File: src/rtl/ahb_pkg.sv
// Shared AHB-Lite encodings, command record and master state type.
package ahb_pkg;

    localparam logic [1:0] HTRANS_IDLE   = 2'b00;
    localparam logic [1:0] HTRANS_BUSY   = 2'b01;
    localparam logic [1:0] HTRANS_NONSEQ = 2'b10;
    localparam logic [1:0] HTRANS_SEQ    = 2'b11;

    localparam logic [2:0] HSIZE_BYTE = 3'd0;
    localparam logic [2:0] HSIZE_HALF = 3'd1;
    localparam logic [2:0] HSIZE_WORD = 3'd2;

    localparam logic HRESP_OKAY  = 1'b0;
    localparam logic HRESP_ERROR = 1'b1;

    localparam int unsigned CMD_ADDR_W = 32;
    localparam int unsigned CMD_DATA_W = 32;

    typedef struct packed {
        logic [CMD_ADDR_W-1:0] addr;
        logic                  write;
        logic [2:0]            size;
        logic [CMD_DATA_W-1:0] wdata;
    } ahb_cmd_t;

    typedef enum logic {
        NORMAL = 1'b0,
        ERR2   = 1'b1
    } ahb_state_e;

endpackage

File: src/rtl/ahb_cmd_master_if.sv
// Command/response stream plus AHB-Lite master-side bus signals for ahb_cmd_master.
interface ahb_cmd_master_if #(
    parameter int unsigned AHB_ADDR_WIDTH = 32,
    parameter int unsigned AHB_DATA_WIDTH = 32
) ();
    logic                      cmd_valid_in;
    logic                      cmd_ready_out;
    logic [AHB_ADDR_WIDTH-1:0] cmd_addr_in;
    logic                      cmd_write_in;
    logic [2:0]                cmd_size_in;
    logic [AHB_DATA_WIDTH-1:0] cmd_wdata_in;
    logic                      rsp_valid_out;
    logic [AHB_DATA_WIDTH-1:0] rsp_rdata_out;
    logic                      rsp_err_out;
    logic [AHB_ADDR_WIDTH-1:0] haddr_out;
    logic [1:0]                htrans_out;
    logic                      hwrite_out;
    logic [2:0]                hsize_out;
    logic [AHB_DATA_WIDTH-1:0] hwdata_out;
    logic                      hready_in;
    logic                      hresp_in;
    logic [AHB_DATA_WIDTH-1:0] hrdata_in;

    modport master (
        input  cmd_valid_in, cmd_addr_in, cmd_write_in, cmd_size_in, cmd_wdata_in,
        input  hready_in, hresp_in, hrdata_in,
        output cmd_ready_out, rsp_valid_out, rsp_rdata_out, rsp_err_out,
        output haddr_out, htrans_out, hwrite_out, hsize_out, hwdata_out
    );

    modport slave (
        output cmd_valid_in, cmd_addr_in, cmd_write_in, cmd_size_in, cmd_wdata_in,
        output hready_in, hresp_in, hrdata_in,
        input  cmd_ready_out, rsp_valid_out, rsp_rdata_out, rsp_err_out,
        input  haddr_out, htrans_out, hwrite_out, hsize_out, hwdata_out
    );
endinterface

File: src/rtl/ahb_wait_timer.sv
// Wait-state watchdog: sticky flag once a data phase stalls TIMEOUT_CYCLES cycles.
// Only built with AHB_CMD_MASTER_TIMEOUT_EN defined.
`ifdef AHB_CMD_MASTER_TIMEOUT_EN
module ahb_wait_timer #(
    parameter int unsigned TIMEOUT_CYCLES = 256
) (
    input  logic clk,
    input  logic rst,
    input  logic wait_cycle,
    input  logic clear,
    output logic timeout
);
    localparam int unsigned CW = $clog2(TIMEOUT_CYCLES + 1);

    logic [CW-1:0] count_q;

    always_ff @(posedge clk or posedge rst) begin
        if (rst) begin
            count_q <= '0;
            timeout <= 1'b0;
        end else if (clear) begin
            count_q <= '0;
        end else if (wait_cycle) begin
            // Saturate so a very long stall cannot wrap the count.
            if (32'(count_q) < TIMEOUT_CYCLES) begin
                count_q <= count_q + 1'b1;
            end
            if (32'(count_q) + 32'd1 >= TIMEOUT_CYCLES) begin
                timeout <= 1'b1;
            end
        end
    end
endmodule
`endif

File: src/rtl/ahb_cmd_master.sv
// AHB-Lite initiator: valid/ready commands to pipelined single NONSEQ transfers.
// Optional wait-state watchdog output under AHB_CMD_MASTER_TIMEOUT_EN.
module ahb_cmd_master
    import ahb_pkg::*;
#(
    parameter int unsigned AHB_ADDR_WIDTH = 32,
    parameter int unsigned AHB_DATA_WIDTH = 32,
    parameter int unsigned TIMEOUT_CYCLES = 256
) (
    input  logic             ahb_clk_in,
    input  logic             ahb_rst_in,
`ifdef AHB_CMD_MASTER_TIMEOUT_EN
    output logic             timeout_out,
`endif
    ahb_cmd_master_if.master bus
);
    ahb_cmd_t                  cmd;
    ahb_cmd_t                  aphase_q;
    ahb_state_e                state_q;
    logic [1:0]                htrans_q;
    logic [AHB_DATA_WIDTH-1:0] hwdata_q;
    logic                      dp_valid_q;
    logic                      dp_write_q;
    logic                      cancel_q;
    logic                      cancel_rsp_q;
    logic                      rsp_valid_q;
    logic                      rsp_err_q;
    logic [AHB_DATA_WIDTH-1:0] rsp_rdata_q;
    logic                      cmd_ready;
    logic                      accept;
    logic                      err_first;

    assign cmd.addr  = CMD_ADDR_W'(bus.cmd_addr_in);
    assign cmd.write = bus.cmd_write_in;
    assign cmd.size  = bus.cmd_size_in;
    assign cmd.wdata = CMD_DATA_W'(bus.cmd_wdata_in);

    assign cmd_ready = bus.hready_in && (state_q == NORMAL) && !ahb_rst_in;
    assign accept    = bus.cmd_valid_in && cmd_ready;
    assign err_first = (state_q == NORMAL) && dp_valid_q && bus.hresp_in && !bus.hready_in;

    always_ff @(posedge ahb_clk_in or posedge ahb_rst_in) begin
        if (ahb_rst_in) begin
            aphase_q     <= '0;
            state_q      <= NORMAL;
            htrans_q     <= HTRANS_IDLE;
            hwdata_q     <= '0;
            dp_valid_q   <= 1'b0;
            dp_write_q   <= 1'b0;
            cancel_q     <= 1'b0;
            cancel_rsp_q <= 1'b0;
            rsp_valid_q  <= 1'b0;
            rsp_err_q    <= 1'b0;
            rsp_rdata_q  <= '0;
        end else begin
            rsp_valid_q  <= 1'b0;
            rsp_err_q    <= 1'b0;
            rsp_rdata_q  <= '0;
            cancel_rsp_q <= 1'b0;
            if (bus.hready_in) begin
                if (accept) begin
                    aphase_q <= cmd;
                    htrans_q <= HTRANS_NONSEQ;
                end else begin
                    htrans_q <= HTRANS_IDLE;
                end
                if (htrans_q == HTRANS_NONSEQ) begin
                    dp_valid_q <= 1'b1;
                    dp_write_q <= aphase_q.write;
                    if (aphase_q.write) begin
                        hwdata_q <= AHB_DATA_WIDTH'(aphase_q.wdata);
                    end
                end else begin
                    dp_valid_q <= 1'b0;
                end
                if (dp_valid_q) begin
                    rsp_valid_q <= 1'b1;
                    rsp_err_q   <= bus.hresp_in;
                    rsp_rdata_q <= (!dp_write_q && !bus.hresp_in) ? bus.hrdata_in : '0;
                end
                if (state_q == ERR2) begin
                    state_q      <= NORMAL;
                    cancel_rsp_q <= cancel_q;
                    cancel_q     <= 1'b0;
                end
            end else if (err_first) begin
                // Pull a pending NONSEQ off the bus; it is answered after the error response.
                state_q <= ERR2;
                if (htrans_q == HTRANS_NONSEQ) begin
                    htrans_q <= HTRANS_IDLE;
                    cancel_q <= 1'b1;
                end
            end
            if (cancel_rsp_q) begin
                rsp_valid_q <= 1'b1;
                rsp_err_q   <= 1'b1;
                rsp_rdata_q <= '0;
            end
        end
    end

    assign bus.cmd_ready_out = cmd_ready;
    assign bus.haddr_out     = AHB_ADDR_WIDTH'(aphase_q.addr);
    assign bus.htrans_out    = htrans_q;
    assign bus.hwrite_out    = aphase_q.write;
    assign bus.hsize_out     = aphase_q.size;
    assign bus.hwdata_out    = hwdata_q;
    assign bus.rsp_valid_out = rsp_valid_q;
    assign bus.rsp_err_out   = rsp_err_q;
    assign bus.rsp_rdata_out = rsp_rdata_q;

`ifdef AHB_CMD_MASTER_TIMEOUT_EN
    ahb_wait_timer #(
        .TIMEOUT_CYCLES(TIMEOUT_CYCLES)
    ) u_wait_timer (
        .clk       (ahb_clk_in),
        .rst       (ahb_rst_in),
        .wait_cycle(dp_valid_q && !bus.hready_in),
        .clear     (bus.hready_in),
        .timeout   (timeout_out)
    );
`else
    logic unused_timeout;
    assign unused_timeout = ^TIMEOUT_CYCLES;
`endif
endmodule

File: src/flat_wrapper.sv
// flat-port wrapper written by rule: the top's interface ports become plain ports
module ahb_cmd_master_flat import ahb_pkg::*;
#(
    parameter int unsigned AHB_ADDR_WIDTH = 32,
    parameter int unsigned AHB_DATA_WIDTH = 32,
    parameter int unsigned TIMEOUT_CYCLES = 256
)
  (ahb_clk_in, ahb_rst_in, bus_cmd_valid_in, bus_cmd_addr_in, bus_cmd_write_in, bus_cmd_size_in, bus_cmd_wdata_in, bus_hready_in, bus_hresp_in, bus_hrdata_in, bus_cmd_ready_out, bus_rsp_valid_out, bus_rsp_rdata_out, bus_rsp_err_out, bus_haddr_out, bus_htrans_out, bus_hwrite_out, bus_hsize_out, bus_hwdata_out);
  ahb_cmd_master_if #(.AHB_ADDR_WIDTH(AHB_ADDR_WIDTH), .AHB_DATA_WIDTH(AHB_DATA_WIDTH)) bus_i ();
  input  logic ahb_clk_in;
  input  logic ahb_rst_in;
  input wire logic [$bits(bus_i.cmd_valid_in)-1:0] bus_cmd_valid_in;
  input wire logic [$bits(bus_i.cmd_addr_in)-1:0] bus_cmd_addr_in;
  input wire logic [$bits(bus_i.cmd_write_in)-1:0] bus_cmd_write_in;
  input wire logic [$bits(bus_i.cmd_size_in)-1:0] bus_cmd_size_in;
  input wire logic [$bits(bus_i.cmd_wdata_in)-1:0] bus_cmd_wdata_in;
  input wire logic [$bits(bus_i.hready_in)-1:0] bus_hready_in;
  input wire logic [$bits(bus_i.hresp_in)-1:0] bus_hresp_in;
  input wire logic [$bits(bus_i.hrdata_in)-1:0] bus_hrdata_in;
  output wire logic [$bits(bus_i.cmd_ready_out)-1:0] bus_cmd_ready_out;
  output wire logic [$bits(bus_i.rsp_valid_out)-1:0] bus_rsp_valid_out;
  output wire logic [$bits(bus_i.rsp_rdata_out)-1:0] bus_rsp_rdata_out;
  output wire logic [$bits(bus_i.rsp_err_out)-1:0] bus_rsp_err_out;
  output wire logic [$bits(bus_i.haddr_out)-1:0] bus_haddr_out;
  output wire logic [$bits(bus_i.htrans_out)-1:0] bus_htrans_out;
  output wire logic [$bits(bus_i.hwrite_out)-1:0] bus_hwrite_out;
  output wire logic [$bits(bus_i.hsize_out)-1:0] bus_hsize_out;
  output wire logic [$bits(bus_i.hwdata_out)-1:0] bus_hwdata_out;
  assign bus_i.cmd_valid_in = bus_cmd_valid_in;
  assign bus_i.cmd_addr_in = bus_cmd_addr_in;
  assign bus_i.cmd_write_in = bus_cmd_write_in;
  assign bus_i.cmd_size_in = bus_cmd_size_in;
  assign bus_i.cmd_wdata_in = bus_cmd_wdata_in;
  assign bus_i.hready_in = bus_hready_in;
  assign bus_i.hresp_in = bus_hresp_in;
  assign bus_i.hrdata_in = bus_hrdata_in;
  assign bus_cmd_ready_out = bus_i.cmd_ready_out;
  assign bus_rsp_valid_out = bus_i.rsp_valid_out;
  assign bus_rsp_rdata_out = bus_i.rsp_rdata_out;
  assign bus_rsp_err_out = bus_i.rsp_err_out;
  assign bus_haddr_out = bus_i.haddr_out;
  assign bus_htrans_out = bus_i.htrans_out;
  assign bus_hwrite_out = bus_i.hwrite_out;
  assign bus_hsize_out = bus_i.hsize_out;
  assign bus_hwdata_out = bus_i.hwdata_out;
  ahb_cmd_master #(.AHB_ADDR_WIDTH(AHB_ADDR_WIDTH), .AHB_DATA_WIDTH(AHB_DATA_WIDTH), .TIMEOUT_CYCLES(TIMEOUT_CYCLES)) u_core (.ahb_clk_in(ahb_clk_in), .ahb_rst_in(ahb_rst_in), .bus(bus_i));
endmodule
File: config.mk
export PLATFORM = ihp-sg13g2
export DESIGN_NAME = ahb_cmd_master_flat
export DESIGN_NICKNAME = d
export VERILOG_FILES = /design/src/rtl/ahb_pkg.sv /design/src/rtl/ahb_cmd_master_if.sv /design/src/rtl/ahb_wait_timer.sv /design/src/rtl/ahb_cmd_master.sv /design/src/flat_wrapper.sv
export SDC_FILE = /design/constraint.sdc
export NUM_CORES = 1
export LEC_CHECK = 0
export BUFFER_PORTS_ARGS = -buffer_cell sg13g2_buf_2
export CORE_UTILIZATION = 41
export CTS_CLUSTER_DIAMETER = 30
export DETAILED_ROUTE_END_ITERATION = 7
export PLACE_DENSITY = 0.73
export SKIP_LAST_GASP = 1
export SYNTH_ARGS = -nofsm -noshare
export SYNTH_HDL_FRONTEND = slang
export SYNTH_SLANG_ARGS = --single-unit
File: constraint.sdc
create_clock -name ahb_clk_in -period 5.27 [get_ports ahb_clk_in]
set_clock_uncertainty 0.05 [all_clocks]
set_input_delay 0.2635 -clock ahb_clk_in [delete_from_list [all_inputs] [get_ports ahb_clk_in]]
set_output_delay 0.2635 -clock ahb_clk_in [all_outputs]
set_load 0.01 [all_outputs]
==> results_tabular.tex, run 1 <==
\begin{tabular}{lr}
\hline
Metric & Value \\
\hline
\multicolumn{2}{l}{\textbf{Status}} \\
Result of the run & finished with violations \\
Violated checks & fanout limit \\
\multicolumn{2}{l}{\textbf{Global routing}} \\
Via count of the first global-routing pass & 3905 \\
Largest net degree at the start of global routing & 17 \\
Global routing usage on Metal2 & 0.187 \\
GRT overflow & 0 \\
Number of antenna violations at the first check in global routing & 0 \\
Most Used Layer, Global Route & Metal2 \\
Routing usage on Metal3 & 0.127 \\
Metal4 track demand over resource & 0 \\
Wire length of the first global-routing pass & 30400 um \\
Global-route usage over all layers & 0.0769 \\
\multicolumn{2}{l}{\textbf{Clock tree}} \\
CTS H-tree lvls & 5 \\
CTS tree & built \\
Clock slew at reported path FFs & 0.03 ns \\
\# hold bufs at CTS & 32 \\
Clock buffer count from CTS & 49 \\
Cell chosen for the clock root & buf\_8 \\
Latest clock arrival within the worst-skew pair & 0.37 ns \\
\# clock sinks & 140 \\
Number of gates resized after CTS & 0 \\
Total setup buffers inserted after CTS & 0 \\
Number of buffers between clock root and the deepest sink & 3 \\
\multicolumn{2}{l}{\textbf{Setup path}} \\
Worst Setup Start Kind & register \\
Critical path cell sequence & nand2b\_2 -> nor3\_2 -> buf\_1 -> buf\_1 -> buf\_1 -> mux2\_1 \\
Data required time at the worst endpoint & 5.47 ns \\
Data arrival time of the critical path & 1.87 ns \\
Critical path fanouts, max & 8 \\
Slowest Stage Delay on Critical Path & 0.26 ns \\
Master of the slowest instance on the critical path & buf\_1 \\
Minimum setup slack among reg-to-reg paths & 3.59 ns \\
Most prevalent standard cell on the critical path & buf\_1 \\
Kind of capture point of the worst setup path & register \\
Worst setup path category & register to register \\
\multicolumn{2}{l}{\textbf{Pwr}} \\
Net switching power & 621 uW \\
P per Cell Area & 261 mW/mm\^{}2 \\
Leakage & 0.744 uW \\
Clock share of power & 0.366 \\
Cell internal power dissipation & 2900 uW \\
Part of the power in combinational logic & 0.113 \\
Largest vdd supply drop & 2.90 mV \\
Sequential fraction of design power & 0.521 \\
Fraction of power spent switching nets & 0.176 \\
\multicolumn{2}{l}{\textbf{Min path}} \\
Type of the worst min-delay path & input port to register \\
\multicolumn{2}{l}{\textbf{Timing}} \\
Number of slew-limit violations in the final report & 0 \\
Slew Limit Headroom & 0.831 \\
Finish-stage setup viols & 0 \\
Pins over their fanout limit & 1 \\
PnR worst setup slack & 3.59 ns \\
Final worst path period need & 1.68 ns \\
RSZ-0062 raised after global routing & false \\
Setup tns final & 0 ns \\
Fin. Hold Viols & 0 \\
Portion of the clock cycle consumed by the worst path in the final layout & 0.319 \\
Worst-margin pin slew & 0.424 ns \\
Achievable Freq & 595 MHz \\
\multicolumn{2}{l}{\textbf{Yosys}} \\
Most instantiated cells after synthesis & dfrbpq\_1, mux2\_1, buf\_1 \\
Synth Warn \# & 1 \\
Average size of a mapped cell & 27.7 um\^{}2 \\
Cell type with the highest aggregate area in the netlist & dfrbpq\_1 \\
Netlist Area Pre-Place & 0.00974 mm\^{}2 \\
Nets in the synthesized netlist & 457 \\
Share of the synthesized area in the top cell type & 0.704 \\
Most frequently used cell type in the post-synthesis netlist & dfrbpq\_1 \\
Main synth FF type & dfrbpq\_1 \\
Number of synthesized register bits & 140 \\
Most area-consuming cells after synthesis & dfrbpq\_1, mux2\_1, and2\_1 \\
Post-synthesis sequential area ratio & 0.704 \\
Number of distinct standard cells referenced by the synthesized netlist & 22 \\
Instance count of the mapped netlist & 352 \\
\multicolumn{2}{l}{\textbf{Floorplan}} \\
Top-Level Pins & 210 \\
Die area & 0.0358 mm\^{}2 \\
Floorplan die height & 189 um \\
Die width & 189 um \\
Number of standard-cell rows in the floorplan & 40 \\
Inserted tap cell count & 0 \\
Initial standard-cell utilization of the core & 0.419 \\
Core Area & 0.0232 mm\^{}2 \\
\multicolumn{2}{l}{\textbf{Placed design}} \\
GPL Wtd Cong & 0.582 \\
Post-placement worst setup slack & 3.41 ns \\
Post-DP HPWL & 14600 um \\
Number of buffers added on ports & 208 \\
\multicolumn{2}{l}{\textbf{Layout}} \\
Final standard cell utilization of the core & 0.581 \\
Footprint of the multi-input gates & 0.00233 mm\^{}2 \\
Sequential standard cell area & 0.00686 mm\^{}2 \\
Number of fill cells in the layout & 1095 \\
Inserted Diodes & 0 \\
Share of cells above drive strength 1 & 0.407 \\
Total Nets Final & 737 \\
Area grow syn2layout & 38.6\% \\
\multicolumn{2}{l}{\textbf{Route}} \\
Average vias per placed instance & 5.39 \\
Metal4 wire length & 181 um \\
Final wirelength & 20500 um \\
Post-route antenna net violation count & 0 \\
Detailed-route wire length per cell & 32.0 um \\
Initial DRC count & 147 \\
DRC errors left & 0 \\
Metal3 WL post-DR & 9740 um \\
Total iterations of the first detailed-routing run & 4 \\
Overall via count from detail\_route & 3459 \\
Metal2 Wirelength & 10600 um \\
\multicolumn{2}{l}{\textbf{Job}} \\
Max cap viols & 0 \\
\hline
\end{tabular}
==> area by class of cell <==
class	count	area share
flip-flops and latches	140	0.508
repair buffers	281	0.201
multi-input cells	154	0.172
clock buffers	49	0.111
clock inverters	12	0.00484
inverters	5	0.00202
tie cells	1	0.000538
==> routing by layer <==
layer,part of all wire,vias up
Metal1,-,1836
Metal3,0.47,25
Metal2,0.52,1598
Metal5,0,-
Metal4,0.0088,0
==> power by group through the flow <==
| stage | sequential, uW | combinational (uW) | clock [uW] |
|---|---|---|---|
| floorplan | 1860 | 192 | 0 |
| global placement | 1840 | 384 | 0 |
| detailed placement | 1850 | 392 | 0 |
| CTS | 1840 | 406 | 1300 |
| global route | 1860 | 430 | 1360 |
| finish | 1840 | 398 | 1290 |
==> through the flow <==
step / instance area, um^2 / hold slack [ns] / cells / total power [uW]
floorplan: 9740 / 0.218 / 352 / 2050
global placement: 11400 / 0.233 / 549 / 2230
detailed placement: 11400 / 0.232 / 549 / 2240
CTS: 13500 / 0.0138 / 642 / 3550
global route: 13500 / 0.000641 / 642 / 3650
finish: 13500 / 0.0338 / 642 / 3520
==> state kept, by name, indices dropped and copies added (netlist names) <==
register	cells
u_core.aphase_q	32
u_core.bus.haddr_out	32
u_core.bus.hsize_out	3
u_core.bus.htrans_out	1
u_core.bus.hwdata_out	32
u_core.bus.hwrite_out	1
u_core.bus.rsp_err_out	1
u_core.bus.rsp_rdata_out	32
u_core.bus.rsp_valid_out	1
u_core.cancel_q	1
u_core.cancel_rsp_q	1
u_core.dp_valid_q	1
u_core.dp_write_q	1
u_core.state_q	1
==> final timing paths <==
check / start / endpoint / cells after the start
min in group asynchronous: ahb_rst_in / u_core.bus.rsp_rdata_out[3]$_DFF_PP0_ / 2
max in group asynchronous: ahb_rst_in / u_core.bus.hwdata_out[27]$_DFFE_PP0P_ / 7
hold reg to reg: u_core.cancel_q$_DFFE_PP0P_ / u_core.cancel_rsp_q$_DFF_PP0_ / 1
setup / recovery: u_core.state_q$_DFFE_PP0P_ / u_core.bus.haddr_out[1]$_DFFE_PP0P_ / 6
setup reg to reg: u_core.state_q$_DFFE_PP0P_ / u_core.bus.haddr_out[1]$_DFFE_PP0P_ / 6
hold / removal: bus_cmd_wdata_in[12] / u_core.aphase_q[12]$_DFFE_PP0P_ / 2
==> cell usage in the layout (no fill, tap or decap), drive strengths merged <==
cell / count
buf: 298
dfrbpq: 140
mux2: 100
and2: 32
dlygate4sd3: 32
inv: 17
nand2: 5
nor2: 3
nand2b: 3
nor2b: 2
a21oi: 2
o21ai: 2
nor3: 1
nand3: 1
nor4: 1
and3: 1
a21o: 1
tielo: 1
==> cells by family (layout without fill, tap and decap cells) <==
family / count (synthesis) / in the layout / share of synthesized area
AOI/OAI and AO/OA: 5 / 5 / 0.00503
buffers and inverters: 57 / 347 / 0.0561
DFF: 140 / 140 / 0.704
muxes: 100 / 100 / 0.186
other: 1 / 1 / 0.000745
and+or+nand+nor: 49 / 49 / 0.0475
==> worst max-delay path: cells and delay by family (launching register included) <==
family | cells | cell delay [ns]
flip-flops | 1 | 0.22
multiplexers | 1 | 0.21
AND/OR/NAND/NOR | 2 | 0.31
buffers and inverters | 3 | 0.77
Note: power is estimated with default switching activity, not from simulation.
==> run 2, diff against run 1 <==
==> constraint.sdc (replaced) <==
create_clock -name ahb_clk_in -period 1.57 [get_ports ahb_clk_in]
set_clock_uncertainty 0.05 [all_clocks]
set_input_delay 0.0785 -clock ahb_clk_in [delete_from_list [all_inputs] [get_ports ahb_clk_in]]
set_output_delay 0.0785 -clock ahb_clk_in [all_outputs]
set_load 0.01 [all_outputs]
==> results_tabular.tex, run 2 (same netlist as run 1, synthesis figures left out) <==
\begin{tabular}{lr}
\hline
Metric & Value \\
\hline
\multicolumn{2}{l}{\textbf{Pwr}} \\
P per Cell Area & 810 mW/mm\^{}2 \\
Cell internal power dissipation & 9840 uW \\
Sequential fraction of design power & 0.516 \\
Clock share of power & 0.360 \\
Fraction of power spent switching nets & 0.177 \\
Leakage & 0.689 uW \\
Part of the power in combinational logic & 0.124 \\
Total power consumption of the routed design & 12000 uW \\
Net switching power & 2120 uW \\
Largest vdd supply drop & 8.42 mV \\
\multicolumn{2}{l}{\textbf{Route}} \\
Initial DRC count & 166 \\
Overall via count from detail\_route & 3793 \\
Post-route antenna net violation count & 0 \\
Final wirelength & 22500 um \\
Detailed-route wire length per cell & 31.0 um \\
Total iterations of the first detailed-routing run & 4 \\
DRC errors left & 0 \\
Average vias per placed instance & 5.24 \\
\multicolumn{2}{l}{\textbf{Layout}} \\
Number of fill cells in the layout & 1012 \\
Share of cells above drive strength 1 & 0.376 \\
Area grow syn2layout & 51.7\% \\
Sequential standard cell area & 0.00686 mm\^{}2 \\
Most frequent cells in the layout & buf\_2, dfrbpq\_1, dlygate4sd3\_1 \\
Leading cell type in the layout, fill and taps excluded & buf\_2 \\
Inserted Diodes & 0 \\
Post-route non-filler standard cell count & 724 \\
Footprint of the multi-input gates & 0.00233 mm\^{}2 \\
Total Nets Final & 819 \\
\multicolumn{2}{l}{\textbf{Status}} \\
Violated checks & fanout limit \\
Result of the run & finished with violations \\
\multicolumn{2}{l}{\textbf{Floorplan}} \\
Initial standard-cell utilization of the core & 0.419 \\
Top-Level Pins & 210 \\
Inserted tap cell count & 0 \\
Floorplan die height & 189 um \\
Number of standard-cell rows in the floorplan & 40 \\
Core Area & 0.0232 mm\^{}2 \\
Die width & 189 um \\
Die area & 0.0358 mm\^{}2 \\
\multicolumn{2}{l}{\textbf{Timing}} \\
Setup tns final & 0 ns \\
Portion of the clock cycle consumed by the worst path in the final layout & 0.786 \\
Number of slew-limit violations in the final report & 0 \\
Worst-margin pin slew & 0.408 ns \\
Fin. Hold Viols & 0 \\
Achievable Freq & 810 MHz \\
Finish-stage setup viols & 0 \\
Final worst path period need & 1.23 ns \\
RSZ-0062 raised after global routing & false \\
Slew Limit Headroom & 0.837 \\
PnR worst setup slack & 0.336 ns \\
Pins over their fanout limit & 1 \\
\multicolumn{2}{l}{\textbf{Clock tree}} \\
Cell chosen for the clock root & buf\_8 \\
Clock buffer count from CTS & 49 \\
Clock slew at reported path FFs & 0.03 ns \\
Latest clock arrival within the worst-skew pair & 0.37 ns \\
CTS tree & built \\
Number of buffers between clock root and the deepest sink & 3 \\
Number of gates resized after CTS & 0 \\
CTS H-tree lvls & 5 \\
\# clock sinks & 140 \\
\multicolumn{2}{l}{\textbf{Setup path}} \\
FF-to-FF path depth & 5 \\
Worst setup path category & register to register \\
Critical path fanouts, max & 8 \\
Worst Setup Start Kind & register \\
Minimum setup slack among reg-to-reg paths & 0.34 ns \\
Data required time at the worst endpoint & 1.76 ns \\
Data arrival time of the critical path & 1.43 ns \\
Kind of capture point of the worst setup path & register \\
\multicolumn{2}{l}{\textbf{Job}} \\
Max cap viols & 0 \\
\multicolumn{2}{l}{\textbf{Placed design}} \\
Post-Place Cells & 558 \\
Number of buffers added on ports & 208 \\
GPL Wtd Cong & 0.586 \\
Post-placement worst setup slack & 0.310 ns \\
Post-DP HPWL & 14800 um \\
\multicolumn{2}{l}{\textbf{Global routing}} \\
Wire length of the first global-routing pass & 33300 um \\
Global-route usage over all layers & 0.0843 \\
Largest net degree at the start of global routing & 17 \\
GRT overflow & 0 \\
Via count of the first global-routing pass & 4268 \\
Number of antenna violations at the first check in global routing & 0 \\
\multicolumn{2}{l}{\textbf{Min path}} \\
Type of the worst min-delay path & input port to register \\
Worst Hold Depth & 5 \\
\hline
\end{tabular}
## run 2: changes by cell type in the layout (fill, tap and decap cells not counted), sizes merged
cell | previous run | this run
buf | 298 | 307
dlygate4sd3 | 32 | 105
## run 2: metal layers
metal   global-route usage  routed length [um]  vias up
Metal1                   -                   -     2006
Metal2               0.220               12700     1765
Metal3               0.127                9670       22
Metal4            0.000749                 133        0
Metal5                   0                   0        -
## run 2: worst max-delay path, stage by stage (launching register included)
cell and delay, ns:
dfrbpq_1 0.21, nand2b_2 0.13, nor3_2 0.15, buf_2 0.20, buf_2 0.18, mux2_1 0.19
## run 2: timing repair
item	CTS	global route
endpoints found under the hold margin	107	0
setup buffers	0	0
hold buffers	105	0
## run 2: power by group through the flow
stage | combinational, uW | clock [uW] | sequential [uW]
2_1_floorplan | 644 | 0 | 6210
3_3_place_gp | 1300 | 0 | 6190
3_5_place_dp | 1330 | 0 | 6210
4_1_cts | 1490 | 4340 | 6180
5_1_grt | 1600 | 4540 | 6240
6_report | 1480 | 4310 | 6170
## run 2: final cells by class
cell class / instances / area share
Clock buffer: 49 / 0.102
Clock inverter: 12 / 0.00442
Inverter: 5 / 0.00197
Multi-Input combinational cell: 154 / 0.157
Sequential cell: 140 / 0.464
Tie cell: 1 / 0.000491
Timing Repair Buffer: 363 / 0.270
## run 2: path summary, 6_finish.rpt
kind                                              from                                     to
setup / recovery            u_core.state_q$_DFFE_PP0P_   u_core.bus.haddr_out[11]$_DFFE_PP0P_
setup reg to reg            u_core.state_q$_DFFE_PP0P_   u_core.bus.haddr_out[11]$_DFFE_PP0P_
max in group asynchronous                   ahb_rst_in  u_core.bus.rsp_rdata_out[6]$_DFF_PP0_
hold reg to reg            u_core.cancel_q$_DFFE_PP0P_          u_core.cancel_rsp_q$_DFF_PP0_
min in group asynchronous                   ahb_rst_in      u_core.bus.hwrite_out$_DFFE_PP0P_
hold / removal                        bus_cmd_valid_in         u_core.aphase_q[3]$_DFFE_PP0P_
## run 2: stage by stage
stage | util | instance area (um^2) | hold WS (ns)
floorplan | - | 9740 | 0.115
global placement | 0.495 | 11500 | 0.179
detailed placement | 0.495 | 11500 | 0.180
CTS | 0.636 | 14800 | 0.126
global route | 0.636 | 14800 | 0.138
finish | 0.636 | 14800 | 0.132
==> run 3, diff against run 2 <==
--- a/config.mk
+++ b/config.mk
@@ -5,11 +5,12 @@
 export SDC_FILE = /design/constraint.sdc
 export NUM_CORES = 1
 export LEC_CHECK = 0
+export ABC_AREA = 1
 export BUFFER_PORTS_ARGS = -buffer_cell sg13g2_buf_2
 export CORE_UTILIZATION = 41
 export CTS_CLUSTER_DIAMETER = 30
 export DETAILED_ROUTE_END_ITERATION = 7
-export PLACE_DENSITY = 0.73
+export PLACE_DENSITY = 0.74
 export SKIP_LAST_GASP = 1
 export SYNTH_ARGS = -nofsm -noshare
 export SYNTH_HDL_FRONTEND = slang
==> constraint.sdc (replaced) <==
create_clock -name ahb_clk_in -period 1.08 [get_ports ahb_clk_in]
set_clock_uncertainty 0.05 [all_clocks]
set_input_delay 0.054 -clock ahb_clk_in [delete_from_list [all_inputs] [get_ports ahb_clk_in]]
set_output_delay 0.054 -clock ahb_clk_in [all_outputs]
set_load 0.01 [all_outputs]
==> results_tabular.tex, run 3 <==
\begin{tabular}{lr}
\hline
Metric & Value \\
\hline
\multicolumn{2}{l}{\textbf{Status}} \\
Result of the run & finished with violations \\
Violated checks & fanout limit \\
\multicolumn{2}{l}{\textbf{Min path}} \\
Min-Delay Startpoint & bus\_cmd\_valid\_in \\
Type of the worst min-delay path & input port to register \\
Hold endpoint & u\_core.bus.haddr\_out[10]\$\_DFFE\_PP0P\_ \\
Worst Hold Depth & 4 \\
\multicolumn{2}{l}{\textbf{Yosys}} \\
Main synth FF type & dfrbpq\_1 \\
Most area-consuming cells after synthesis & dfrbpq\_1, nand2\_1, nand3\_1 \\
Number of synthesized register bits & 140 \\
Netlist Area Pre-Place & 0.0105 mm\^{}2 \\
Nets in the synthesized netlist & 714 \\
Number of distinct standard cells referenced by the synthesized netlist & 19 \\
Cell type with the highest aggregate area in the netlist & dfrbpq\_1 \\
Post-synthesis sequential area ratio & 0.650 \\
Average size of a mapped cell & 17.3 um\^{}2 \\
Synth Warn \# & 1 \\
Share of the synthesized area in the top cell type & 0.650 \\
Most instantiated cells after synthesis & nand2\_1, dfrbpq\_1, inv\_1, nand3\_1, buf\_1 \\
Most frequently used cell type in the post-synthesis netlist & nand2\_1 \\
Instance count of the mapped netlist & 609 \\
\multicolumn{2}{l}{\textbf{Timing}} \\
Slew Limit Headroom & 0.901 \\
Number of slew-limit violations in the final report & 0 \\
PnR worst setup slack & 0.0448 ns \\
Worst-margin pin slew & 0.247 ns \\
Finish-stage setup viols & 0 \\
Pins over their fanout limit & 1 \\
Achievable Freq & 966 MHz \\
Final worst path period need & 1.04 ns \\
Portion of the clock cycle consumed by the worst path in the final layout & 0.959 \\
RSZ-0062 raised after global routing & true \\
Setup tns final & 0 ns \\
Fin. Hold Viols & 0 \\
\multicolumn{2}{l}{\textbf{Floorplan}} \\
Die width & 195 um \\
Top-Level Pins & 210 \\
Inserted tap cell count & 0 \\
Initial standard-cell utilization of the core & 0.416 \\
Floorplan die height & 195 um \\
Number of standard-cell rows in the floorplan & 42 \\
Die area & 0.0382 mm\^{}2 \\
Core Area & 0.0254 mm\^{}2 \\
\multicolumn{2}{l}{\textbf{Setup path}} \\
Critical path fanouts, max & 4 \\
Minimum setup slack among reg-to-reg paths & 0.07 ns \\
Worst R2R Start & u\_core.state\_q\$\_DFFE\_PP0P\_ \\
Worst Setup Start Kind & register \\
Worst setup path category & register to primary output \\
Worst Path Buf+Inv & 3 \\
Largest delay contributor family on the critical path & buffers and inverters \\
Slowest Stage Delay on Critical Path & 0.18 ns \\
Most prevalent standard cell on the critical path & buf\_8 \\
Kind of capture point of the worst setup path & primary output \\
Master of the slowest instance on the critical path & dfrbpq\_2 \\
Critical path cell sequence & nor3\_2 -> buf\_2 -> buf\_8 -> buf\_8 \\
Worst setup path startpoint & u\_core.state\_q\$\_DFFE\_PP0P\_ \\
Crit. path cell count & 4 \\
Data arrival time of the critical path & 0.93 ns \\
FF-to-FF path depth & 6 \\
Data required time at the worst endpoint & 0.98 ns \\
Endpoint of the most critical register-to-register path & u\_core.aphase\_q[31]\$\_DFFE\_PP0P\_ \\
\multicolumn{2}{l}{\textbf{Pwr}} \\
P per Cell Area & 1070 mW/mm\^{}2 \\
Leakage & 0.746 uW \\
Total power consumption of the routed design & 17000 uW \\
Largest vdd supply drop & 28.4 mV \\
\multicolumn{2}{l}{\textbf{Clock tree}} \\
Cell chosen for the clock root & buf\_8 \\
CTS tree & built \\
Clock buffer count from CTS & 49 \\
Number of buffers between clock root and the deepest sink & 3 \\
\# clock sinks & 140 \\
Latest clock arrival within the worst-skew pair & 0.36 ns \\
CTS H-tree lvls & 5 \\
Clock slew at reported path FFs & 0.03 ns \\
\multicolumn{2}{l}{\textbf{Route}} \\
Overall via count from detail\_route & 5282 \\
Metal3 WL post-DR & 10300 um \\
Initial DRC count & 332 \\
Metal2 Wirelength & 15100 um \\
DRC errors left & 0 \\
Final wirelength & 26000 um \\
Total iterations of the first detailed-routing run & 4 \\
Post-route antenna net violation count & 0 \\
Detailed-route wire length per cell & 25.8 um \\
Average vias per placed instance & 5.23 \\
Metal4 wire length & 604 um \\
\multicolumn{2}{l}{\textbf{Layout}} \\
Leading cell type in the layout, fill and taps excluded & buf\_2 \\
Most frequent cells in the layout & buf\_2, nand2\_1, dfrbpq\_1 \\
Total Nets Final & 1104 \\
Final standard cell utilization of the core & 0.629 \\
Area grow syn2layout & 51.4\% \\
Inserted Diodes & 0 \\
Share of cells above drive strength 1 & 0.296 \\
\multicolumn{2}{l}{\textbf{Global routing}} \\
GRT overflow & 0 \\
Global-route usage over all layers & 0.0900 \\
Number of antenna violations at the first check in global routing & 0 \\
Global routing usage on Metal2 & 0.242 \\
Routing usage on Metal3 & 0.128 \\
Metal4 track demand over resource & 0.00278 \\
Largest net degree at the start of global routing & 17 \\
Via count of the first global-routing pass & 5401 \\
Wire length of the first global-routing pass & 39100 um \\
Most Used Layer, Global Route & Metal2 \\
\multicolumn{2}{l}{\textbf{Placed design}} \\
Post-DP HPWL & 17300 um \\
Post-placement worst setup slack & -0.0134 ns \\
GPL Wtd Cong & 0.558 \\
Number of buffers added on ports & 208 \\
\multicolumn{2}{l}{\textbf{Job}} \\
Max cap viols & 0 \\
\hline
\end{tabular}
[run 3: changes by cell type in the layout (fill, tap and decap cells not counted), moves of 66 or more]
| cell | previous run | this run |
|---|---|---|
| nand3_1 | 1 | 71 |
| mux2_1 | 100 | 0 |
| nand2_1 | 4 | 166 |
| inv_1 | 16 | 82 |
[run 3: worst max-delay path by stage]
stage / end / slack [ns]
after floorplan: u_core.aphase_q[0]$_DFFE_PP0P_ / 0.16
after global placement: u_core.bus.haddr_out[18]$_DFFE_PP0P_ / 0.06
after detailed placement: u_core.bus.haddr_out[9]$_DFFE_PP0P_ / -0.01
after CTS: bus_cmd_ready_out / -0.02
after global routing: bus_cmd_ready_out / -0.0002
final: bus_cmd_ready_out / 0.04
[run 3: metrics by stage]
step           cells  hold slack (ns)  area [um^2]
3_3_place_gp     836            0.156        12600
4_1_cts         1006           0.0160        15900
2_1_floorplan    609           0.0567        10600
6_report        1009           0.0236        16000
3_5_place_dp     836            0.156        12600
5_1_grt         1009           0.0287        16000
[run 3: kinds of logic after synthesis]
family | after synthesis | share of synthesized area
other | 1 | 0.000688
buffers and inverters | 146 | 0.0979
and+or+nand+nor | 286 | 0.220
AOI/OAI and AO/OA | 36 | 0.0313
DFF | 140 | 0.650
[run 3: cell type report]
cell class | instances | area, um^2
clock buffer | 49 | 1500
fill | 1187 | 9410
sequential | 140 | 6860
timing repair buffer | 413 | 4490
tie | 1 | 7.26
multi-input combinational | 322 | 2650
inverter | 72 | 399
clock inverter | 12 | 65.3
[run 3: worst reg2reg max path, delay by kind of cell (launching register included)]
family / cells / stage delay [ns]
buffers and inverters: 3 / 0.37
and+or+nand+nor: 3 / 0.29
DFF: 1 / 0.18
[run 3: timing repair]
| action | CTS | global route |
|---|---|---|
| endpoints found under the hold margin | 111 | 0 |
| setup buffers | 2 | 3 |
| setup endpoints to repair | 5 | 51 |
| pin swaps | 1 | 1 |
| gates resized for setup | 3 | 14 |
| hold buffers | 107 | 0 |
[run 3: per-layer routing]
layer,share of wire,vias up
Metal1,-,2782
Metal5,0.00038,-
Metal2,0.58,2405
Metal3,0.40,93
Metal4,0.023,2
[run 3: power breakdown]
group          internal, uW  total (uW)  switching [uW]
Clock                  4420        6240            1830
Sequential             8340        8680             336
Combinational          1040        2090            1050
